$ cat src/rtl/writeback_arbiter_pkg.sv
// Shared widths and the buffered write-back entry layout for the
// register-file write-back arbiter and its Mem-source FIFO.
package writeback_arbiter_pkg;

    localparam int REG_ADDR_W = 5;
    localparam int DATA_W     = 32;
    localparam int NUM_REGS   = 32;
    localparam int ENTRY_W    = REG_ADDR_W + DATA_W;

    typedef struct packed {
        logic [REG_ADDR_W-1:0] rg;
        logic [DATA_W-1:0]     data;
    } wbEntry_t;

endpackage

$ cat src/rtl/writeback_arbiter_wb_fifo.sv
// In-order Mem-source result buffer: DEPTH entries, wrap-bit pointers,
// asynchronous active-low reset discards all buffered entries.
module wb_fifo
    import writeback_arbiter_pkg::*;
#(
    parameter int DEPTH = 4
) (
    input  logic     Clock,
    input  logic     Reset,
    input  logic     PushEn,
    input  wbEntry_t PushEntry,
    input  logic     PopEn,
    output wbEntry_t HeadEntry,
    output logic     Full,
    output logic     Empty
);

    localparam int AW = $clog2(DEPTH);

    logic [AW:0]   wrPtr;
    logic [AW:0]   rdPtr;
    logic [AW:0]   count;
    wbEntry_t      mem [DEPTH];

    always_ff @(posedge Clock or negedge Reset) begin
        if (!Reset) begin
            wrPtr <= '0;
            rdPtr <= '0;
        end else begin
            if (PushEn) wrPtr <= wrPtr + 1'b1;
            if (PopEn)  rdPtr <= rdPtr + 1'b1;
        end
    end

    // Storage needs no reset: the pointers alone decide what is valid.
    always_ff @(posedge Clock) begin
        if (PushEn) mem[wrPtr[AW-1:0]] <= PushEntry;
    end

    assign count     = wrPtr - rdPtr;
    assign Full      = (count == (AW+1)'(DEPTH));
    assign Empty     = (count == '0);
    assign HeadEntry = mem[rdPtr[AW-1:0]];

endmodule

$ cat src/rtl/writeback_arbiter.sv
// Drives the register-file write port from the ALU (priority) and a buffered
// Mem source, with a starvation guard and a per-register Busy scoreboard.
module writeback_arbiter
    import writeback_arbiter_pkg::*;
#(
    parameter int DEPTH        = 4,
    parameter int STARVE_LIMIT = 3
) (
    input  logic                  Clock,
    input  logic                  Reset,
    input  logic                  AluValid,
    output logic                  AluReady,
    input  logic [REG_ADDR_W-1:0] AluRg,
    input  logic [DATA_W-1:0]     AluData,
    input  logic                  MemValid,
    output logic                  MemReady,
    input  logic [REG_ADDR_W-1:0] MemRg,
    input  logic [DATA_W-1:0]     MemData,
    input  logic                  IssueValid,
    input  logic [REG_ADDR_W-1:0] IssueRg,
    output logic [NUM_REGS-1:0]   Busy,
    output logic                  RegWrite,
    output logic [REG_ADDR_W-1:0] WriteRg,
    output logic [DATA_W-1:0]     WriteData
);

    localparam int SW = $clog2(STARVE_LIMIT + 1);

    logic                  fifoFull;
    logic                  fifoEmpty;
    logic                  memPush;
    logic                  memPop;
    logic                  aluWin;
    logic                  starved;
    wbEntry_t              pushEntry;
    wbEntry_t              headEntry;
    logic [SW-1:0]         starveCnt;
    logic [SW-1:0]         starveCntNext;
    logic [NUM_REGS-1:0]   busyReg;
    logic [NUM_REGS-1:0]   busyNext;
    logic                  regWriteNext;
    logic [REG_ADDR_W-1:0] writeRgNext;
    logic [DATA_W-1:0]     writeDataNext;

    // Handshake: a transfer happens on the rising edge of any cycle in which
    // Valid and Ready are both high; Ready depends only on internal state, never
    // on the same-cycle Valid, and a producer holds its payload until accepted.
    assign starved  = (starveCnt == SW'(STARVE_LIMIT)) && !fifoEmpty;
    assign AluReady = !starved;
    assign MemReady = !fifoFull;
    assign aluWin   = AluValid && AluReady;
    assign memPush  = MemValid && MemReady;
    assign memPop   = !aluWin && !fifoEmpty;

    assign pushEntry.rg   = MemRg;
    assign pushEntry.data = MemData;

    wb_fifo #(
        .DEPTH(DEPTH)
    ) uFifo (
        .Clock    (Clock),
        .Reset    (Reset),
        .PushEn   (memPush),
        .PushEntry(pushEntry),
        .PopEn    (memPop),
        .HeadEntry(headEntry),
        .Full     (fifoFull),
        .Empty    (fifoEmpty)
    );

    // Counts ALU wins that left a waiting FIFO head behind.
    always_comb begin
        starveCntNext = starveCnt;
        if (fifoEmpty || memPop) begin
            starveCntNext = '0;
        end else if (aluWin) begin
            starveCntNext = starveCnt + 1'b1;
        end
    end

    always_comb begin
        regWriteNext  = 1'b0;
        writeRgNext   = WriteRg;
        writeDataNext = WriteData;
        if (aluWin) begin
            regWriteNext  = (AluRg != '0);
            writeRgNext   = AluRg;
            writeDataNext = AluData;
        end else if (memPop) begin
            regWriteNext  = (headEntry.rg != '0);
            writeRgNext   = headEntry.rg;
            writeDataNext = headEntry.data;
        end
    end

    // A new issue to a register retiring this cycle must stay busy, so set wins.
    always_comb begin
        busyNext = busyReg;
        if (memPop && (headEntry.rg != '0)) busyNext[headEntry.rg] = 1'b0;
        if (IssueValid && (IssueRg != '0))  busyNext[IssueRg]      = 1'b1;
        busyNext[0] = 1'b0;
    end

    always_ff @(posedge Clock or negedge Reset) begin
        if (!Reset) begin
            starveCnt <= '0;
            busyReg   <= '0;
            RegWrite  <= 1'b0;
            WriteRg   <= '0;
            WriteData <= '0;
        end else begin
            starveCnt <= starveCntNext;
            busyReg   <= busyNext;
            RegWrite  <= regWriteNext;
            WriteRg   <= writeRgNext;
            WriteData <= writeDataNext;
        end
    end

    assign Busy = busyReg;

endmodule

$ cat config.mk
export PLATFORM = ihp-sg13g2
export DESIGN_NAME = writeback_arbiter
export DESIGN_NICKNAME = d
export VERILOG_FILES = /design/src/rtl/writeback_arbiter_pkg.sv /design/src/rtl/writeback_arbiter_wb_fifo.sv /design/src/rtl/writeback_arbiter.sv
export SDC_FILE = /design/constraint.sdc
export NUM_CORES = 1
export LEC_CHECK = 0
export ABC_AREA = 1
export BUFFER_PORTS_ARGS = -buffer_cell sg13g2_buf_1
export CORE_ASPECT_RATIO = 0.6
export CORE_UTILIZATION = 57
export DETAILED_ROUTE_END_ITERATION = 6
export HOLD_SLACK_MARGIN = 0.15
export PLACE_DENSITY = 0.8
export SETUP_SLACK_MARGIN = 0.15
export SLEW_MARGIN = 40
export SYNTH_ARGS = -nofsm -noshare
export SYNTH_HDL_FRONTEND = slang
export SYNTH_SLANG_ARGS = --single-unit
$ cat constraint.sdc
create_clock -name Clock -period 1.2 [get_ports Clock]
set_input_delay 0.06 -clock Clock [delete_from_list [all_inputs] [get_ports Clock]]
set_output_delay 0.06 -clock Clock [all_outputs]
set_load 0.02 [all_outputs]
==> flow_summary.yaml, run 1 <==
run:
  maxCapViolCount: 0
setup_path:
  end_kind: "flop"
  critPathSlowestCell: "dfrbpq_2"
  cp_top_family: "simple AND/OR/NAND/NOR gates"
  startpoint: "uFifo.rdPtr[0]$_DFFE_PN0P_"
  arrival_ns: 1.75
  cp_num_buf_inv: 2
  cp.required_ns: 1.36
  r2r_end: "Busy[22]$_DFF_PN0_"
  critPathMaxStageDelay_ns: 0.25
  path_class: "reg -> reg"
  r2r_slack_ns: -0.39
  path_max_fanout: 5
  critical_path_depth: 11
  cp_common_cell: "nand2_2"
  cp-start-kind: "flop"
  reg2reg_depth: 11
  cp-endpoint: "Busy[22]$_DFF_PN0_"
  worstPathCellList: "nand2_2 > buf_1 > buf_2 > nor2b_2 > nor2_2 > nor2b_2 > nand2_2 > nor2_2 > nand2_2 > nand2_2 > nand2_2"
  regToRegStartpoint: "uFifo.rdPtr[0]$_DFFE_PN0P_"
sta:
  skew_ns: 0.00937
  drv_fanout: 0
  slew_viol_final: 0
  hold_violations: 0
  relSlewSlack_pct: 75.1
  worst_pin_slew_ns: 0.624
  setup_viol: 227
  post-route-period-util_pct: 132
  fmax_mhz: 630
  setup_slack_ns: -0.387
  period_needed_ns: 1.59
  setup-tns-final_ns: -49.65
  rsz0062_at_grt: "yes"
power_and_ir_drop:
  sw_frac_of_total_pct: 35.1
  pwr-share-seq_pct: 41.1
  p_leak_nw: 584
  report.power.total_mw: 41.8
  clockPowerShare_pct: 17.4
  combPwrFrac_pct: 41.5
  p_switching_mw: 14.7
  p_per_area_mw_per_mm2: 1390
  p_int_mw: 27.1
  peakVddDrop_v: 0.0718
clock_network:
  clkTransAtPathRegs_ns: 0.03
  htree_levels: 3
  clk-insertion-delay-late_ns: 0.30
  cts_buffer_depth: 3
  cts_tree: "built"
  cts_num_sinks: 225
  root_buffer: "buf_8"
  numCtsBuffers: 38
global_routing:
  antenna_found_initial: 0
  grtUsageTotal_pct: 17.8
  grt_pass1_wl_um: 97000
  grt_pass1_vias: 11940
  overflow: 0
  grt_max_degree: 9
layout:
  final_common_cell: "nand2_2"
  areaGrowthSynthToFinish_pct: 57.3
  antenna_cells: 0
  layout_common_cells: "nand2_2 (253), buf_1 (237), dfrbpq_1 (223), o21ai_1 (183), tiehi (148)"
  fin_nets: 1894
  layout-drive-gt1-share_pct: 28.8
logic_synthesis:
  synth_flop_cell: "dfrbpq_1"
  ys_ff_latch: 225
  synth_cell_type_count: 27
  ys_seq_area_share_pct: 57.6
  synth_cells: 1211
  ys_warn_count: 1
  syn_area_mm2: 0.0191
  syn_area_per_cell_um2: 15.8
place:
  place_congestion: 0.464
  dp_hpwl_um: 33300
  io_buffer_count: 154
worst_hold_path:
  hp-class: "in -> reg"
  worstHoldPathCells: 5
routing:
  drtPass1Iterations: 5
  routedWlPerCell_um: 45.4
  drc: 0
  wl_um: 82400
  final_antenna_net_count: 0
  drtIter0Drc: 1845
  via_count: 13422
  vias_per_cell: 7.40
run_status:
  outcome: "complete, but fails checks"
  violations: "negative setup slack"
floorplanning:
  core_area_mm2: 0.0330
  die_w_um: 272
  io_pins: 156
  die_h_um: 177
  row_count: 37
  tap_cells: 0
  die-area_mm2: 0.0481
  start_util_pct: 58.0
## cell usage after synthesis, types with 2 or more instances
| cell type | instances | area [um2] |
|---|---|---|
| nand2_1 | 393 | 2850 |
| dfrbpq_1 | 225 | 11000 |
| o21ai_1 | 183 | 1660 |
| inv_1 | 79 | 430 |
| nor2_1 | 76 | 552 |
| nand3_1 | 72 | 653 |
| buf_2 | 35 | 318 |
| nor3_1 | 22 | 200 |
| buf_1 | 21 | 152 |
| nor2b_1 | 20 | 181 |
| a221oi_1 | 18 | 261 |
| buf_4 | 17 | 247 |
| a22oi_1 | 14 | 152 |
| buf_8 | 5 | 118 |
| nand2_2 | 4 | 43.5 |
| nor2_2 | 4 | 43.5 |
| nor4_1 | 4 | 43.5 |
| xnor2_1 | 4 | 58.1 |
| nand2b_1 | 3 | 27.2 |
| a21oi_1 | 2 | 18.1 |
| inv_4 | 2 | 21.8 |
| nand4_1 | 2 | 21.8 |
| xor2_1 | 2 | 29.0 |
## worst reg2reg max path, stage delays in order (launching register included)
cell and delay, ns:
dfrbpq_2 0.25, nand2_2 0.11, buf_1 0.10, buf_2 0.09, nor2b_2 0.05, nor2_2 0.08
nor2b_2 0.20, nand2_2 0.14, nor2_2 0.21, nand2_2 0.10, nand2_2 0.06, nand2_2 0.08
## stage by stage
step	setup slack, ns	cell area (um2)	hold WS [ns]	util (%)	std cells
2_1_floorplan	-0.0996	20900	0.157	-	1358
3_3_place_gp	-0.128	22900	0.239	69.2	1611
3_5_place_dp	-0.179	22900	0.245	69.2	1611
4_1_cts	-0.0732	28600	0.153	86.6	1777
5_1_grt	-0.387	30100	0.256	91.2	1813
6_report	-0.387	30100	0.279	91.2	1813
## layer usage
| metal | routed length (um) | up-vias | track usage, % |
|---|---|---|---|
| Metal1 | - | 5167 | - |
| Metal2 | 33200 | 6357 | 44.2 |
| Metal3 | 31600 | 1783 | 25.1 |
| Metal4 | 16600 | 115 | 4.22 |
| Metal5 | 985 | - | 0 |
## power groups by stage
| stage | registers (mW) | logic, mW | clock network [mW] |
|---|---|---|---|
| 2_1_floorplan | 16.6 | 5.84 | 0 |
| 3_3_place_gp | 16.3 | 9.43 | 0 |
| 3_5_place_dp | 16.4 | 9.71 | 0 |
| 4_1_cts | 16.5 | 12.7 | 6.83 |
| 5_1_grt | 17.3 | 17.8 | 7.41 |
| 6_report | 17.2 | 17.3 | 7.27 |
## state kept, by name (all words and copies together), names as in the netlist
signal / flops
uFifo.mem: 148
starveCnt: 2
WriteData: 32
Busy: 31
RegWrite: 1
uFifo.rdPtr: 3
WriteRg: 5
uFifo.wrPtr: 3
## how the worst min path moves through the flow
stage | start | to | slack, ns
2_1_floorplan | Reset | Busy[10]$_DFF_PN0_ | 0.16
3_3_place_gp | AluData[19] | WriteData[19]$_DFFE_PN0P_ | 0.24
3_5_place_dp | AluData[19] | WriteData[19]$_DFFE_PN0P_ | 0.24
4_1_cts | IssueRg[1] | Busy[8]$_DFF_PN0_ | 0.15
5_1_grt | AluData[22] | WriteData[22]$_DFFE_PN0P_ | 0.26
6_report | AluData[22] | WriteData[22]$_DFFE_PN0P_ | 0.28
## cell type report
cell class,instances,area (um2)
multi-input cells,824,7870
tie cells,149,1080
clock buffers,42,1710
inverters,82,557
repair buffers,490,7860
flip-flops and latches,225,11000
clock inverters,1,5.44
fillers,633,2920
## cells by family (layout without fill, tap and decap cells)
| kind of cell | after synthesis | count (layout) | share of synthesized area [%] |
|---|---|---|---|
| AO/OA/AOI/OAI | 217 | 217 | 10.9 |
| XOR/XNOR | 6 | 6 | 0.455 |
| buffers and inverters | 160 | 615 | 6.76 |
| flip-flops | 225 | 225 | 57.6 |
| other | 2 | 149 | 0.0758 |
| AND/OR/NAND/NOR | 601 | 601 | 24.2 |
## what timing repair did
| action | CTS | global route |
|---|---|---|
| resized for setup | 264 | 196 |
| pin swaps | 44 | 56 |
| endpoints found under the hold margin | 207 | 0 |
| endpoints found under the setup margin | 225 | 227 |
| hold buffers | 82 | 0 |
| gates cloned | 0 | 0 |
| setup buffers | 41 | 36 |
No activity file was read; power rests on OpenSTA's default activity.
==> run 2: changes to the inputs <==
--- a/config.mk
+++ b/config.mk
@@ -8,10 +8,10 @@
 export ABC_AREA = 1
 export BUFFER_PORTS_ARGS = -buffer_cell sg13g2_buf_1
 export CORE_ASPECT_RATIO = 0.6
-export CORE_UTILIZATION = 57
+export CORE_UTILIZATION = 40
 export DETAILED_ROUTE_END_ITERATION = 6
 export HOLD_SLACK_MARGIN = 0.15
-export PLACE_DENSITY = 0.8
+export PLACE_DENSITY = 0.58
 export SETUP_SLACK_MARGIN = 0.15
 export SLEW_MARGIN = 40
 export SYNTH_ARGS = -nofsm -noshare
==> constraint.sdc (replaced) <==
create_clock -name Clock -period 1.7 [get_ports Clock]
set_input_delay 0.085 -clock Clock [delete_from_list [all_inputs] [get_ports Clock]]
set_output_delay 0.085 -clock Clock [all_outputs]
set_load 0.02 [all_outputs]
==> flow_summary.yaml, run 2 (synthesis gave the netlist of run 1 again) <==
run_status:
  outcome: "finished clean"
power_and_ir_drop:
  p_leak_nw: 1510
  p_per_area_mw_per_mm2: 916
  peakVddDrop_v: 0.0245
  report.power.total_mw: 22.9
setup_path:
  worstPathCellList: "dlygate4sd3_1 > buf_1 > nor2_1 > dlygate4sd3_1 > nand3_1 > dlygate4sd3_1 > nand2_1"
  r2r_slack_ns: 0.25
  critPathMaxStageDelay_ns: 0.43
  arrival_ns: 1.60
  critPathSlowestCell: "dlygate4sd3_1"
  cp_common_cell: "dlygate4sd3_1"
  cp-start-kind: "primary input"
  end_kind: "flop"
  path_max_fanout: 4
  path_class: "in -> reg"
  cp.required_ns: 1.84
floorplanning:
  die_w_um: 317
  io_pins: 156
  row_count: 44
  die-area_mm2: 0.0649
  die_h_um: 204
  tap_cells: 0
  core_area_mm2: 0.0469
  start_util_pct: 40.9
layout:
  antenna_cells: 0
  largest_register_ffs: 148
  areaGrowthSynthToFinish_pct: 30.9
  fill_cells: 2682
  fin_nets: 1788
  final_common_cell: "nand2_1"
  multiInputGateArea_mm2: 0.00683
  layout-drive-gt1-share_pct: 6.85
  layout_common_cells: "nand2_1 (392), buf_1 (244), dfrbpq_1 (224), o21ai_1 (183), tiehi (148)"
  regArea_mm2: 0.0110
clock_network:
  numCtsBuffers: 38
  cts_tree: "built"
  root_buffer: "buf_16"
  htree_levels: 3
  cts_buffer_depth: 3
  clk-insertion-delay-late_ns: 0.26
  clkTransAtPathRegs_ns: 0.02
  cts_num_sinks: 225
sta:
  fmax_mhz: 685
  fin_hold_ws_ns: 0.210
  rsz0062_at_grt: "no"
  post-route-period-util_pct: 85.8
  setup-tns-final_ns: 0
  skew_ns: 0.00724
  relSlewSlack_pct: 80.1
  drv_fanout: 0
  setup_slack_ns: 0.241
  worst_pin_slew_ns: 0.500
  setup_viol: 0
  period_needed_ns: 1.46
  slew_viol_final: 0
  hold_violations: 0
routing:
  drtPass1Iterations: 5
  drtIter0Drc: 261
  routedWlPerCell_um: 25.1
  wl_um: 42800
  drc: 0
  final_antenna_net_count: 0
  via_count: 9177
  vias_per_cell: 5.38
place:
  preCtsSetupSlack_ns: 0.0669
  io_buffer_count: 154
  dp_hpwl_um: 32900
  place_congestion: 0.477
global_routing:
  grtUsageTotal_pct: 8.55
  overflow: 0
  grt_pass1_wl_um: 65300
  grt_pass1_vias: 9655
  antenna_found_initial: 0
  grt_max_degree: 9
worst_hold_path:
  hp-class: "in -> reg"
run:
  maxCapViolCount: 0
[run 2: cell count changes in the layout (fill, tap and decap cells not counted), sizes merged]
cell and delta:
dlygate4sd3 +2, buf -108
[run 2: area by class of cell]
cell class,instances,share of cell area (%)
clock buffers,42,7.60
multi-input cells,824,27.3
inverters,82,1.84
tie cells,149,4.32
clock inverters,1,0.0217
repair buffers,384,15.0
flip-flops and latches,225,44.0
[run 2: where the power goes]
group / total, mW / internal, mW / switching (mW)
Sequential: 11.5 / 10.6 / 0.855
Clock: 5.27 / 3.59 / 1.67
Combinational: 6.20 / 2.28 / 3.92
[run 2: path summary, 6_finish.rpt]
path                                            startpoint                         end  cells past startpoint
worst min register to register      starveCnt[0]$_DFF_PN0_      starveCnt[0]$_DFF_PN0_                      1
worst min-delay path                            IssueRg[0]          Busy[20]$_DFF_PN0_                      4
worst max register to register  uFifo.wrPtr[2]$_DFFE_PN0P_  uFifo.mem[1][15]$_DFFE_PP_                      9
min in group asynchronous                            Reset      WriteRg[4]$_DFFE_PN0P_                      2
worst max-delay path                            IssueRg[4]           Busy[3]$_DFF_PN0_                      7
max in group asynchronous                            Reset      starveCnt[0]$_DFF_PN0_                      4
[run 2: critical path, delay by kind of cell]
kind | cells | cell delay, ns
buf+inv | 4 | 1.29
simple gates | 3 | 0.21
[run 2: repair_timing]
action,in CTS,in global routing
endpoints found under the setup margin,38,170
hold buffers,84,0
resized for setup,6,38
setup buffers,6,10
hold endpoints to repair,214,0
pin swaps,1,2
[run 2: layer usage]
layer   GRT usage (%)  wire length (um)
Metal2           19.2             21500
Metal3           15.4             20700
Metal4              0               597
Metal5              0                 0
[run 2: per-stage QoR]
step | utilization (%) | cells | instance area [um2]
CTS | 53.1 | 1697 | 24900
detailed placement | 45.9 | 1564 | 21500
global placement | 45.9 | 1564 | 21500
global route | 53.5 | 1707 | 25100
finish | 53.5 | 1707 | 25100
floorplan | - | 1358 | 20200
==> run 3: changes to the inputs <==
--- a/config.mk
+++ b/config.mk
@@ -16,4 +16,5 @@
 export SLEW_MARGIN = 40
 export SYNTH_ARGS = -nofsm -noshare
 export SYNTH_HDL_FRONTEND = slang
+export SYNTH_HIERARCHICAL = 1
 export SYNTH_SLANG_ARGS = --single-unit
==> flow_summary.yaml, run 3 <==
sta:
  period_needed_ns: 1.52
  slew_viol_final: 0
  drv_fanout: 0
  setup_viol: 0
  relSlewSlack_pct: 80.8
  fmax_mhz: 659
  worst_pin_slew_ns: 0.481
  rsz0062_at_grt: "no"
  hold_violations: 0
  post-route-period-util_pct: 89.2
  skew_ns: 0.00825
clock_network:
  numCtsBuffers: 38
  clk-insertion-delay-late_ns: 0.26
  clkTransAtPathRegs_ns: 0.03
  htree_levels: 3
  cts_tree: "built"
  cts_buffer_depth: 3
  cts_num_sinks: 225
  root_buffer: "buf_16"
floorplanning:
  start_util_pct: 41.0
  die_h_um: 205
  tap_cells: 0
  die-area_mm2: 0.0654
  io_pins: 156
  core_area_mm2: 0.0471
  row_count: 44
  die_w_um: 319
logic_synthesis:
  synthTopCellsByCount: "nand2_1 (369), dfrbpq_1 (225), o21ai_1 (151)"
  synth_comb_area_leader: "simple AND/OR/NAND/NOR gates"
  synth.area.mux_share_pct: 0
  ys_seq_area_share_pct: 57.1
  ys_warn_count: 4
  synth-compound-area-share_pct: 9.25
  ys_top_cells_by_area: "dfrbpq_1 (57%), nand2_1 (14%), o21ai_1 (7.1%), nand3_1 (6.8%), nand2b_1 (3.5%)"
  syn_area_mm2: 0.0193
  synth_cells: 1185
  synth_flop_cell: "dfrbpq_1"
  synth_cell_type_count: 27
  ys_ff_latch: 225
  synth.most_common_cell: "nand2_1"
  yosys.area_share.simple_pct: 26.2
  synth_xor_area_share_pct: 0.376
  syn_area_per_cell_um2: 16.3
  yosysTopAreaCell: "dfrbpq_1"
  synth_top_area_share_pct: 57.1
routing:
  final_antenna_net_count: 0
  wl_um: 42300
  drc: 0
  via_count: 9120
  drtPass1Iterations: 4
  drtIter0Drc: 318
  routedWlPerCell_um: 25.0
  vias_per_cell: 5.39
layout:
  fin_nets: 1773
  design_area_mm2: 0.0252
  largest_register_ffs: 148
  antenna_cells: 0
  layout_common_cells: "nand2_1 (366), buf_1 (242), dfrbpq_1 (222), o21ai_1 (151), tiehi (148)"
  layout-drive-gt1-share_pct: 7.98
  areaGrowthSynthToFinish_pct: 30.8
  final_common_cell: "nand2_1"
run_status:
  outcome: "finished clean"
global_routing:
  grt_max_degree: 9
  grt_pass1_wl_um: 65200
  grt_pass1_vias: 9836
  antenna_found_initial: 0
  grtUsageTotal_pct: 8.41
  overflow: 0
worst_hold_path:
  hp-class: "in -> async"
place:
  place_congestion: 0.495
  place_area_mm2: 0.0216
  dp_hpwl_um: 32200
  io_buffer_count: 154
run:
  maxCapViolCount: 0
setup_path:
  cp-start-kind: "flop"
  cp_num_buf_inv: 8
  arrival_ns: 1.43
  critPathMaxStageDelay_ns: 0.23
  cp.required_ns: 1.62
  path_max_fanout: 8
  critPathSlowestCell: "nor4_2"
  end_kind: "primary output"
  cp_common_cell: "buf_1"
  worstPathCellList: "buf_8 > nand2_1 > nand2_1 > nor4_2 > buf_1 > buf_1 > buf_1 > buf_1 > buf_1 > inv_1 > buf_8"
  cp_top_family: "buffers and inverters"
  path_class: "reg -> out"
power_and_ir_drop:
  peakVddDrop_v: 0.0188
  report.power.total_mw: 23.1
  p_per_area_mw_per_mm2: 917
  p_leak_nw: 1530
[run 3: cell types whose count changed after synthesis, sizes merged, moves of 22 or more]
cell    delta
nand2b    +72
nor2      -66
o21ai     -32
inv       -22
nand3     +73
a22oi     +23
nand2     -25
[run 3: metal layers]
metal	part of all wire (%)	up-vias	global-route usage (%)	wire, um
Metal5	0	-	0	0
Metal4	0.87	0	0	367
Metal3	50	66	15.6	21000
Metal2	50	4112	18.2	21000
Metal1	-	4942	-	-
[run 3: stage by stage]
stage | setup slack (ns) | util [%] | hold WS (ns) | TNS (ns) | instances
final | 0.183 | 53.6 | 0.201 | 0 | 1692
after global routing | 0.125 | 53.6 | 0.190 | 0 | 1692
after global placement | -0.158 | 45.9 | 0.272 | -7.22 | 1551
after detailed placement | -0.195 | 45.9 | 0.279 | -9.56 | 1551
after CTS | 0.133 | 52.9 | 0.0835 | 0 | 1682
after floorplan | 0.317 | - | 0.182 | 0 | 1332
[run 3: cell families (layout without fill, tap and decap cells)]
logic type | count (synthesis) | after routing
xor gates and xnor gates | 5 | 5
AOI/OAI and AO/OA | 189 | 189
DFF | 225 | 225
and+or+nand+nor | 630 | 630
other | 2 | 149
buffers and inverters | 134 | 494
[run 3: report_power, final]
group	internal (mW)	switching, mW
Clock	3.59	1.68
Combinational	2.53	3.91
Sequential	10.6	0.829
[run 3: what timing repair did]
item | 4_1_cts | 5_1_grt
endpoints found under the hold margin | 197 | 4
endpoints found under the setup margin | 176 | 196
hold buffers | 79 | 1
setup buffers | 9 | 9
resized for setup | 18 | 61
pin swaps | 0 | 4
[run 3: worst paths after layout]
check	cells past startpoint	from	slack, ns	end
worst max-delay path	11	uFifo/rdPtr[0]$_DFFE_PN0P_	0.18	MemReady
worst min-delay path	1	Reset	0.20	Busy[2]$_DFF_PN0_
worst max register to register	12	uFifo/rdPtr[0]$_DFFE_PN0P_	0.22	uFifo/mem[0][30]$_DFFE_PP_
worst min register to register	2	uFifo/mem[1][24]$_DFFE_PP_	0.28	uFifo/mem[1][24]$_DFFE_PP_
max in group asynchronous	3	Reset	1.08	WriteData[23]$_DFFE_PN0P_
min in group Clock	5	AluValid	0.20	WriteRg[1]$_DFFE_PN0P_
[run 3: final cells by class]
class                   instances  area, um2
multi-input cells             824       6950
fillers                      2623      21900
repair buffers                391       3920
clock buffers                  42       1910
clock inverters                 1       5.44
inverters                      60        352
flip-flops and latches        225      11000
tie cells                     149       1080
[run 3: worst reg2reg max path: cells and delay by family, from the launching register on]
kind,cells,stage delay [ns]
flops,1,0.21
compound gates,1,0.05
buf+inv,4,0.41
simple gates,7,0.68
